<file path="config.mk">
export PLATFORM = asap7
export DESIGN_NAME = ps2_keyboard_rx
export DESIGN_NICKNAME = d
export VERILOG_FILES = /design/src/rtl/ps2_keyboard_rx.sv
export SDC_FILE = /design/constraint.sdc
export NUM_CORES = 1
export LEC_CHECK = 0
export BUFFER_PORTS_ARGS = -buffer_cell BUFx4_ASAP7_75t_R
export CORE_ASPECT_RATIO = 1.75
export CORE_MARGIN = 1
export CORE_UTILIZATION = 50
export CORNER = BC
export DETAILED_ROUTE_END_ITERATION = 7
export PLACE_DENSITY_LB_ADDON = 0.25
export SETUP_SLACK_MARGIN = 50.0
export SYNTH_ARGS = -nofsm -noshare
export SYNTH_HDL_FRONTEND = slang
export SYNTH_SLANG_ARGS = --single-unit
</file>
<file path="constraint.sdc">
# times in ps, capacitances in fF
create_clock -name clock -period 230 [get_ports clock]
set_input_delay 11.5 -clock clock [delete_from_list [all_inputs] [get_ports clock]]
set_output_delay 11.5 -clock clock [all_outputs]
set_load 5 [all_outputs]
</file>
<file path="src/rtl/ps2_keyboard_rx.sv">
// PS/2 keyboard receiver: synchronises and filters the PS/2 pins,
// deserialises 11-bit frames and strips E0/F0 prefixes into make-code strobes.
module ps2_keyboard_rx #(
  parameter int FILTER_LEN     = 4,
  parameter int TIMEOUT_CYCLES = 50000
) (
  input  logic       clock,
  input  logic       reset_n,
  input  logic       ps2_clk,
  input  logic       ps2_data,
  output logic [7:0] key_reg,
  output logic       sample,
  output logic       key_ext,
  output logic       frame_err,
  output logic       busy
);

  localparam int FW = $clog2(FILTER_LEN + 1);
  localparam int TW = $clog2(TIMEOUT_CYCLES + 1);

  typedef enum logic [1:0] {
    IDLE,
    DATA,
    PARITY,
    STOP
  } state_e;

  logic          clk_s1_q, clk_s2_q;
  logic          dat_s1_q, dat_s2_q;
  logic          filt_q, filt_d;
  logic [FW-1:0] fcnt_q, fcnt_d;
  logic          fall;

  state_e        state_q;
  logic [2:0]    bitcnt_q;
  logic [7:0]    shreg_q;
  logic          par_q;
  logic          brk_q, ext_q;
  logic [TW-1:0] to_q;
  logic [7:0]    key_q;
  logic          key_ext_q;
  logic          sample_q;
  logic          frame_err_q;

  // Two-flop synchronisers; both pins idle high.
  always_ff @(posedge clock or negedge reset_n) begin
    if (!reset_n) begin
      clk_s1_q <= 1'b1;
      clk_s2_q <= 1'b1;
      dat_s1_q <= 1'b1;
      dat_s2_q <= 1'b1;
    end else begin
      clk_s1_q <= ps2_clk;
      clk_s2_q <= clk_s1_q;
      dat_s1_q <= ps2_data;
      dat_s2_q <= dat_s1_q;
    end
  end

  // Glitch filter: level flips after FILTER_LEN disagreeing samples in a row.
  always_comb begin
    filt_d = filt_q;
    fcnt_d = '0;
    fall   = 1'b0;
    if (clk_s2_q != filt_q) begin
      if (fcnt_q == FW'(FILTER_LEN - 1)) begin
        filt_d = clk_s2_q;
        fall   = filt_q;
      end else begin
        fcnt_d = fcnt_q + 1'b1;
      end
    end
  end

  // Filtered clock level and run-length counter.
  always_ff @(posedge clock or negedge reset_n) begin
    if (!reset_n) begin
      filt_q <= 1'b1;
      fcnt_q <= '0;
    end else begin
      filt_q <= filt_d;
      fcnt_q <= fcnt_d;
    end
  end

  // Frame FSM, timeout watchdog and prefix decode with registered strobes.
  always_ff @(posedge clock or negedge reset_n) begin
    if (!reset_n) begin
      state_q     <= IDLE;
      bitcnt_q    <= '0;
      shreg_q     <= '0;
      par_q       <= 1'b0;
      brk_q       <= 1'b0;
      ext_q       <= 1'b0;
      to_q        <= '0;
      key_q       <= '0;
      key_ext_q   <= 1'b0;
      sample_q    <= 1'b0;
      frame_err_q <= 1'b0;
    end else begin
      sample_q    <= 1'b0;
      frame_err_q <= 1'b0;
      if (fall) begin
        to_q <= '0;
        unique case (state_q)
          IDLE: begin
            if (!dat_s2_q) begin
              state_q  <= DATA;
              bitcnt_q <= '0;
            end
          end
          DATA: begin
            shreg_q  <= {dat_s2_q, shreg_q[7:1]};
            bitcnt_q <= bitcnt_q + 3'd1;
            if (bitcnt_q == 3'd7) state_q <= PARITY;
          end
          PARITY: begin
            par_q   <= dat_s2_q;
            state_q <= STOP;
          end
          STOP: begin
            state_q <= IDLE;
            if (dat_s2_q && (^shreg_q ^ par_q)) begin
              if (shreg_q == 8'hF0) begin
                brk_q <= 1'b1;
              end else if (shreg_q == 8'hE0) begin
                ext_q <= 1'b1;
              end else if (brk_q) begin
                brk_q <= 1'b0;
                ext_q <= 1'b0;
              end else begin
                key_q     <= shreg_q;
                key_ext_q <= ext_q;
                sample_q  <= 1'b1;
                ext_q     <= 1'b0;
              end
            end else begin
              frame_err_q <= 1'b1;
              brk_q       <= 1'b0;
              ext_q       <= 1'b0;
            end
          end
          default: state_q <= IDLE;
        endcase
      end else if (state_q != IDLE) begin
        if (to_q == TW'(TIMEOUT_CYCLES - 1)) begin
          state_q     <= IDLE;
          to_q        <= '0;
          frame_err_q <= 1'b1;
          brk_q       <= 1'b0;
          ext_q       <= 1'b0;
        end else begin
          to_q <= to_q + 1'b1;
        end
      end
    end
  end

  assign key_reg   = key_q;
  assign key_ext   = key_ext_q;
  assign sample    = sample_q;
  assign frame_err = frame_err_q;
  assign busy      = (state_q != IDLE);

endmodule

</file>
# == After elaboration in Yosys (flattened, before gate mapping) ==
# Index checks and enable logic that the tools add are counted.
# word_totals
register_bits,51
out_inout_bits,12
elab_cells,92
# op_classes
add_sub_neg,3
eq_ne,15
mux,38
bitwise_logic,4
reduce_logical,15
# op_table
operator,count
$mux 16,3
$mux 1,25
$add 16x1->16 const B,1
$eq 16x16->1 const B,1
$eq 8x8->1 const B,2
$reduce_and 4->1,3
$mux 2,5
$mux 3,3
$ne 3x3->1 const B,3
$pmux 2 s4,1
$reduce_bool 2->1,4
$reduce_xor 8->1,1
$add 3x1->3 const B,2
$pmux 3 s2,1
$reduce_and 2->1,3
$reduce_and 6->1,1
$eq 2x2->1 const B,2
$ne 4x4->1 const B,1
$eq 3x2->1 const B,1
$eq 3x3->1 const B,1
$not 1->1,3
$reduce_and 3->1,1
$eq 2x1->1 const B,1
$logic_not 2->1,1
other kinds (5),5

# == Longest topological paths before layout ==
# Gate-level depths: netlist (run 1).
# logic_depth
ltp_word,6
depth_mapped,8
depth_no_buf,6

# == Worst setup path after synthesis (run 1) ==
# OpenSTA, ideal clock, no wires.
# synth_timing
path_type,register to register
startpoint,register to_q[0]
endpoint,register to_q[9]
t_arrival_ps,216.2
t_required_ps,215.3
path_slack_ps,-0.8
path_stages_with_launch,7
period_less_slack_ps,230.8
cell_sequence,DFFASRHQNx1 OR4x2 OR4x1 AO21x2 OR3x2 XOR2x2 AND2x2
# synth_between
elab_chain_cells,4
word_cells_on_any_way,5
# synth_lines
item,line,rtl
start: declaration,39,logic [TW-1:0] to_q;
start signal: assignment,153,to_q <= to_q + 1'b1;
$add 16x1->16 / $eq 16x16->1 (equally long branches),"153, 146",
$mux 16 *,146,if (to_q == TW'(TIMEOUT_CYCLES - 1)) begin
$mux 16 *,145,end else if (state_q != IDLE) begin
$mux 16 *,103,if (fall) begin
# Mark *: on every way between the ends. The rest lies on a longest branch, timed or not. The select of a mux whose other input is x is not followed.
# A chain may end at the register's enable or synchronous reset.

# == Worst setup path after layout (run 1) ==
# layout_timing
startpoint,register to_q[1]
endpoint,register to_q[9]
# Same word-level chain as after synthesis.

==> flow_summary.toml, run 1 <==
[status]
status = "finished clean"

[place]
hpwl_um = 450
gp_congestion = 0.527
port_buffers = 15

[timing]
fin_crit_ps = 211
setup_viol = 0
finalHoldViolCount = 0
period_share_pct = 91.9
whs_ps = 7.08
clock_skew_ps = 3.11
maxSlewHeadroom_pct = 62.7
setup-tns-final_ps = 0
rsz0062_at_grt = "true"
worstMarginPinSlew_ps = 119
fmax_mhz = 4730
maxSlewViolCount = 0

[synth]
synth.cell_area_um2 = 37.8
ys_types = 31
async_flop_share_pct = 100
synth_cells = 247
yosys_warnings = 1
synth-main-ff-cell = "DFFASRHQNx1"
ys_ff_latch = 51
avgSynthCellArea_um2 = 0.153
ys_seq_area_share_pct = 51.2

[setup_path]
worst_ep_required_time_ps = 261
r2r_cells = 6
critPathLaunchType = "flop"
critPathKind = "flop to flop"
critPathMaxFanout = 5
timing.rr.start = "to_q[1]"
rrSetupSlack_ps = 19
worstSetupEndpointType = "flop"
cp.arrival_ps = 242
reg2reg_to = "to_q[9]"
endpoint = "to_q[9]"
critPathLaunch = "to_q[1]"

[cells_and_area]
most-common-layout-cells = "51 x DFFASRHQNx1, 51 x TIEHIx1, 40 x BUFx3"
utilization_pct = 67.6
fillCellCount = 378
drive_gt1_share_pct = 40.7
area_growth_pct = 32.5
largest_reg_flops = 16
fin_nets = 373
diodes = 0

[die]
die_w_um = 8.57
core_um2 = 74.1
fp-row-count = 42
dieArea_um2 = 116
fp.dieH_um = 13.5
io_pins = 16
initial_core_util_pct = 51.0

[pwr]
p_comb_share_pct = 46.8
seqPwrFrac_pct = 35.1
powerDensity_nw_per_um2 = 17800
leakagePower_nw = 28.4
ir_worst_vdd_v = 0.00502
p_sw_mw = 0.349
p_int_mw = 0.544
swShare_pct = 39.1
p_clk_share_pct = 18.1

[route]
via_per_inst = 5.93
dr_total_vias = 2688
routed-wl-m4_um = 37
drt-pass1-iter-count = 2
drtIter0Drc = 23
wl_m3_um = 417
drc = 0
drt-m2-wl_um = 216
wl_per_cell_um = 1.52
postRouteWirelength_um = 688
postRouteAntennaNets = 0

[global_route]
grt_pass1_wl_um = 1160
grt_pass1_vias = 2600
overflow = 0
grt.total_usage_pct = 7.81
grt_max_degree = 38

[clock_tree]
clkTransAtPathRegs_ps = 19
cts_buffers = 5
cts_max_level = 2
clock_sinks = 51
clk_latency_ps = 44
cts_tree = "built"
clockRootBuffer = "BUFx4"
clk_path_buf_depth = 2

[run]
drv_cap = 0

[worst_hold_path]
hold_path.class = "primary input to flop"
-- cells in the mapped netlist (5+ instances only) --
master	count	share of area, %
AND2x2	10	2.3
AND3x1	9	2.1
AND4x1	6	1.6
AO21x1	9	2.1
AOI21x1	6	1.9
BUFx2	9	1.7
DFFASRHQNx1	51	51
INVx1	36	4.2
NAND2x1	14	3.2
NOR2x1	6	1.4
OA211x2	5	1.5
OA21x2	21	5.7
OAI21x1	6	1.9
OR3x1	10	2.3
OR4x1	13	3.5
XNOR2x2	8	3.4
XOR2x2	7	3.0
-- area by class of cell --
type                            instances  area, um2  share of cell area (%)
Tie cell                               51       2.23                    4.46
Inverter                               36       1.59                    3.17
Clock buffer                            6      0.583                    1.16
Timing Repair Buffer                   70       6.43                    12.8
Clock inverter                          1     0.0729                   0.146
Sequential cell                        51       19.3                    38.6
Tap cell                               84       2.45                    4.89
Multi-Input combinational cell        154       17.4                    34.7
-- per-layer routing --
layer  vias up  share of wire, %  GRT usage, %
M5           0               2.5          2.54
M1        1021                 -             -
M2        1544                31          13.9
M3         106                61          19.4
M6           0                 0             0
M7           -                 0             0
M4          17               5.4          1.70
-- kinds of logic (layout without fill, tap and decap cells) --
logic type	Yosys count	in the layout	synth area share [%]
buffers and inverters	45	113	5.91
and+or+nand+nor	82	84	20.9
other	1	51	0.116
xor gates and xnor gates	17	18	7.29
AOI/OAI and AO/OA	51	52	14.6
DFF	51	51	51.2
-- how the worst min path moves through the flow --
| stage | cells after the start | from | to |
|---|---|---|---|
| floorplan | 0 | reset_n | clk_s1_q |
| global placement | 1 | ps2_clk | clk_s1_q |
| detailed placement | 1 | ps2_clk | clk_s1_q |
| CTS | 4 | ps2_data | dat_s1_q |
| global route | 4 | ps2_clk | clk_s1_q |
| finish | 4 | ps2_data | dat_s1_q |
-- metrics by stage --
step	setup WS, ps	instances	area, um2	total power [mW]
3_3_place_gp	12.5	402	44.7	0.648
6_report	18.6	453	50.1	0.893
3_5_place_dp	10.6	402	44.7	0.650
2_1_floorplan	2.44	297	40.4	0.617
4_1_cts	14.8	446	49.1	0.881
5_1_grt	13.4	453	50.1	0.917
-- critical path: stages (launching register included) --
cell         delay [ps]
DFFASRHQNx1          45
OR4x2                33
OR4x1                28
AO21x2               25
OR3x2                28
XOR2x2               24
AND2x2               14
-- power by group through the flow --
stage | clock network (mW) | logic, mW | registers, mW
after detailed placement | 0 | 0.327 | 0.323
after global placement | 0 | 0.326 | 0.322
after floorplan | 0 | 0.287 | 0.330
after global routing | 0.170 | 0.431 | 0.316
final | 0.162 | 0.418 | 0.314
after CTS | 0.164 | 0.404 | 0.313
-- timing repair --
| action | in CTS | in global routing |
|---|---|---|
| resized for setup | 13 | 6 |
| gates cloned | 5 | 0 |
| setup endpoints to repair | 35 | 29 |
| hold buffers | 10 | 0 |
| hold endpoints to repair | 52 | 0 |
| pin swaps | 14 | 11 |
| setup buffers | 22 | 7 |
Power figures use the tool's default switching activity.
==> run 2, diff against run 1 <==
Settings changed: RECOVER_POWER from default to 50.
==> run 2 against run 1 <==
Clock power is essentially flat. Hold slack did not move. Clock-buffer cell count unchanged. Fmax unchanged. First-iteration DRC count did not move. Die area is the same. Sequential share of layout area about the same. Register-to-register slack hardly changed. Total power about the same. Via count is the same. Flip-flop and latch count unchanged. Sequential power is essentially flat. Largest cell class unchanged. Largest power group unchanged.
==> flow_summary.toml, run 2 (synthesis gave the netlist of run 1 again) <==
[status]
status = "finished clean"

[cells_and_area]
fin_nets = 373
finalInstanceArea_um2 = 50.0
fillCellCount = 377
area_growth_pct = 32.4
most-common-layout-cells = "51 x DFFASRHQNx1, 51 x TIEHIx1, 39 x BUFx3"
drive_gt1_share_pct = 40.7
utilization_pct = 67.5
largest_reg_flops = 16
diodes = 0

[route]
postRouteAntennaNets = 0
top_layer_used = "M5"
drt-m2-wl_um = 216
wl_per_cell_um = 1.52
postRouteWirelength_um = 688
wl_m3_um = 417
drt-pass1-iter-count = 2
via_per_inst = 5.93
drtIter0Drc = 23
dr_total_vias = 2688
drc = 0
routed-wl-m4_um = 37

[global_route]
grt.total_usage_pct = 7.81
grt_pass1_vias = 2600
grt_pass1_wl_um = 1160
grt_max_degree = 38
overflow = 0

[timing]
clock_skew_ps = 3.11
fmax_mhz = 4730
period_share_pct = 91.9
maxSlewViolCount = 0
setup_ws_ps = 18.6
whs_ps = 7.08
setup-tns-final_ps = 0
finalHoldViolCount = 0
fin_crit_ps = 211
setup_viol = 0
maxSlewHeadroom_pct = 62.7
worstMarginPinSlew_ps = 119
rsz0062_at_grt = "true"

[clock_tree]
clk_latency_ps = 44
cts_buffers = 5
clkTransAtPathRegs_ps = 19
clk_path_buf_depth = 2
cts_max_level = 2
cts_tree = "built"
clock_sinks = 51
clockRootBuffer = "BUFx4"

[place]
placed_area_um2 = 44.7
hpwl_um = 450
port_buffers = 15
dp_slack_ps = 10.6
gp_congestion = 0.527

[setup_path]
critPathKind = "flop to flop"
critPathLaunchType = "flop"
worst_ep_required_time_ps = 261
worstSetupEndpointType = "flop"
critPathMaxFanout = 5
cp.arrival_ps = 242

[die]
fp-row-count = 42
io_pins = 16
initial_core_util_pct = 51.0
die_w_um = 8.57
dieArea_um2 = 116
core_um2 = 74.1
fp.dieH_um = 13.5

[pwr]
powerDensity_nw_per_um2 = 17800
ir_worst_vdd_v = 0.00502
leakagePower_nw = 28.4

[worst_hold_path]
hold_path.class = "primary input to flop"

[run]
drv_cap = 0
## run 2: metal layers
metal  vias up  track usage, %
M7           -               0
M6           0               0
M5           0            2.54
M4          17            1.70
M3         106            19.4
M2        1544            13.9
M1        1021               -
## run 2: layout make-up
class                      count  area [um2]  share of cell area, %
clock buffer                   6       0.583                   1.17
clock inverter                 1      0.0729                  0.146
inverter                      36        1.59                   3.18
multi-input combinational    154        17.4                   34.7
sequential                    51        19.3                   38.6
tap                           84        2.45                   4.90
tie                           51        2.23                   4.46
timing repair buffer          70        6.39                   12.8
## run 2: repair_timing
item,CTS,global route
resized for setup,13,6
cloned,5,0
hold buffers,10,0
setup endpoints to repair,35,29
setup buffers,22,7
pin swaps,14,11
hold endpoints to repair,52,0
## run 2: power by group
part	switching (mW)	leakage [nW]	internal (mW)
combinational	0.212	22.6	0.205
sequential	0.0351	5.30	0.278
clock	0.101	0.473	0.0605
## run 2: metrics by stage
stage	power, mW	instances
final	0.893	453
after detailed placement	0.650	402
after global routing	0.916	453
after floorplan	0.617	297
after CTS	0.881	446
after global placement	0.648	402
## run 2: final timing paths
kind	from	to	slack, ps	cells after the start
max	to_q[1]	to_q[9]	19	6
min	ps2_data	dat_s1_q	7	4
min in group asynchronous	reset_n	to_q[7]	9	4
max reg2reg	to_q[1]	to_q[9]	19	6
max in group asynchronous	reset_n	sample	143	5
min reg2reg	clk_s1_q	clk_s2_q	32	1
## run 2: worst max-delay path: stages (launching register included)
cell and delay (ps):
DFFASRHQNx1 45, OR4x2 33, OR4x1 28, AO21x2 25
OR3x2 28, XOR2x2 24, AND2x2 14
==> run 3, diff against run 2 <==
Settings changed: BUFFER_PORTS_ARGS -buffer_cell BUFx4_ASAP7_75t_R to -buffer_cell BUFx2_ASAP7_75t_R, CTS_CLUSTER_SIZE from default to 16.
==> run 3 against run 2 <==
Critical path depth did not move. Combinational power increased by 5.5%. Die area unchanged. Setup slack worse by 4.6 ps. Hold slack got worse by 5.1 ps. Sequential power hardly changed. Critical path type unchanged. Largest power group unchanged. Sequential share of layout area is 0.25 points higher. Via count is 3.5% lower. Clock skew fell by 0.14 ps. Final cell count increased by 0.22%. Register-to-register slack worse by 5 ps.
==> flow_summary.toml, run 3 (synthesis gave the netlist of run 1 again) <==
[status]
status = "finished clean"

[timing]
rsz0062_at_grt = "true"
maxSlewHeadroom_pct = 74.0
clock_skew_ps = 2.97
setup-tns-final_ps = 0
whs_ps = 1.96
period_share_pct = 93.9
fin_crit_ps = 216
maxSlewViolCount = 0
fmax_mhz = 4630
setup_viol = 0
finalHoldViolCount = 0
worstMarginPinSlew_ps = 83.1

[cells_and_area]
diodes = 0
most-common-layout-cells = "51 x DFFASRHQNx1, 51 x TIEHIx1, 37 x BUFx3"
area_growth_pct = 31.6
multi_input_area_um2 = 16.9
largest_reg_flops = 16
fin_nets = 374
regArea_um2 = 19.3
utilization_pct = 67.1
fillCellCount = 408
drive_gt1_share_pct = 41.4

[clock_tree]
clk_path_buf_depth = 2
cts_tree = "built"
clk_latency_ps = 44
cts_buffers = 5
clkTransAtPathRegs_ps = 20
cts_max_level = 2
clockRootBuffer = "BUFx4"
clock_sinks = 51

[setup_path]
worst_ep_required_time_ps = 260
critPathKind = "flop to flop"
timing.rr.start = "to_q[2]"
cp.arrival_ps = 246
rrSetupSlack_ps = 14
critPathLaunchType = "flop"
reg2reg_to = "to_q[9]"
r2r_cells = 6
critPathMaxFanout = 4
worstSetupEndpointType = "flop"
critPathLaunch = "to_q[2]"

[place]
port_buffers = 15
gp_congestion = 0.543
hpwl_um = 460

[global_route]
grt_pass1_wl_um = 1150
grt_pass1_vias = 2562
grt.total_usage_pct = 7.63
grt_max_degree = 26
overflow = 0

[pwr]
fin_total_pwr_mw = 0.918
powerDensity_nw_per_um2 = 18500
ir_worst_vdd_v = 0.00556
leakagePower_nw = 28.2

[die]
fp.dieH_um = 13.5
fp-row-count = 42
core_um2 = 74.1
initial_core_util_pct = 51.0
die_w_um = 8.57
io_pins = 16
dieArea_um2 = 116

[worst_hold_path]
hold_path.class = "primary input to async pin"

[route]
drt-m2-wl_um = 237
routed-wl-m4_um = 29
via_per_inst = 5.71
top_layer_used = "M5"
wl_m3_um = 417
drc = 0
dr_total_vias = 2594
drt-pass1-iter-count = 2
postRouteAntennaNets = 0
wl_per_cell_um = 1.54
postRouteWirelength_um = 697
drtIter0Drc = 71

[run]
drv_cap = 0
run 3: cell count changes in the layout (fill, tap and decap cells not counted), sizes merged:
cell,change
NOR3,-1
XNOR2,-1
INV,+1
OR3,-1
BUF,+3
run 3: routing by layer:
layer  global-route usage [%]  vias up
M7                          0        -
M6                          0        0
M5                       1.99        0
M4                       1.64       16
M3                       19.2       86
M2                       13.7     1471
M1                          -     1021
run 3: power breakdown:
group	internal, mW	switching, mW
sequential	0.278	0.0365
combinational	0.240	0.200
clock	0.0578	0.106
run 3: final cells by class:
type | instances | share of cell area (%)
multi-input combinational | 151 | 33.9
clock buffer | 5 | 1.03
timing repair buffer | 74 | 13.2
tap | 84 | 4.93
inverter | 36 | 3.20
tie | 51 | 4.49
sequential | 51 | 38.9
clock inverter | 2 | 0.323
run 3: worst max-delay path by stage:
stage                         end  slack [ps]  depth (start not counted)
after floorplan           to_q[9]           2                          6
after global placement    to_q[9]          12                          6
after detailed placement  to_q[9]           9                          6
after CTS                 to_q[9]          13                          6
after global routing      to_q[9]          10                          6
final                     to_q[9]          14                          6
run 3: repair_timing:
item	in CTS	in global routing
pin swaps	14	9
setup buffers	18	12
cloned	2	0
gates resized for setup	12	7
endpoints found under the setup margin	36	28
hold endpoints to repair	27	0
hold buffers	12	0
run 3: through the flow:
step	instances	worst slack [ps]	area (um2)
global route	454	10.2	49.7
global placement	403	12.4	44.4
detailed placement	403	9.15	44.4
floorplan	297	2.44	40.4
CTS	442	13.1	48.2
finish	454	14.0	49.7
run 3: worst max-delay path, stage by stage, from the launching register on:
cell and delay [ps]:
DFFASRHQNx1 48, OR4x2 33, OR4x1 29, AO21x2 24, OR3x2 29, XOR2x2 25, AND2x2 14
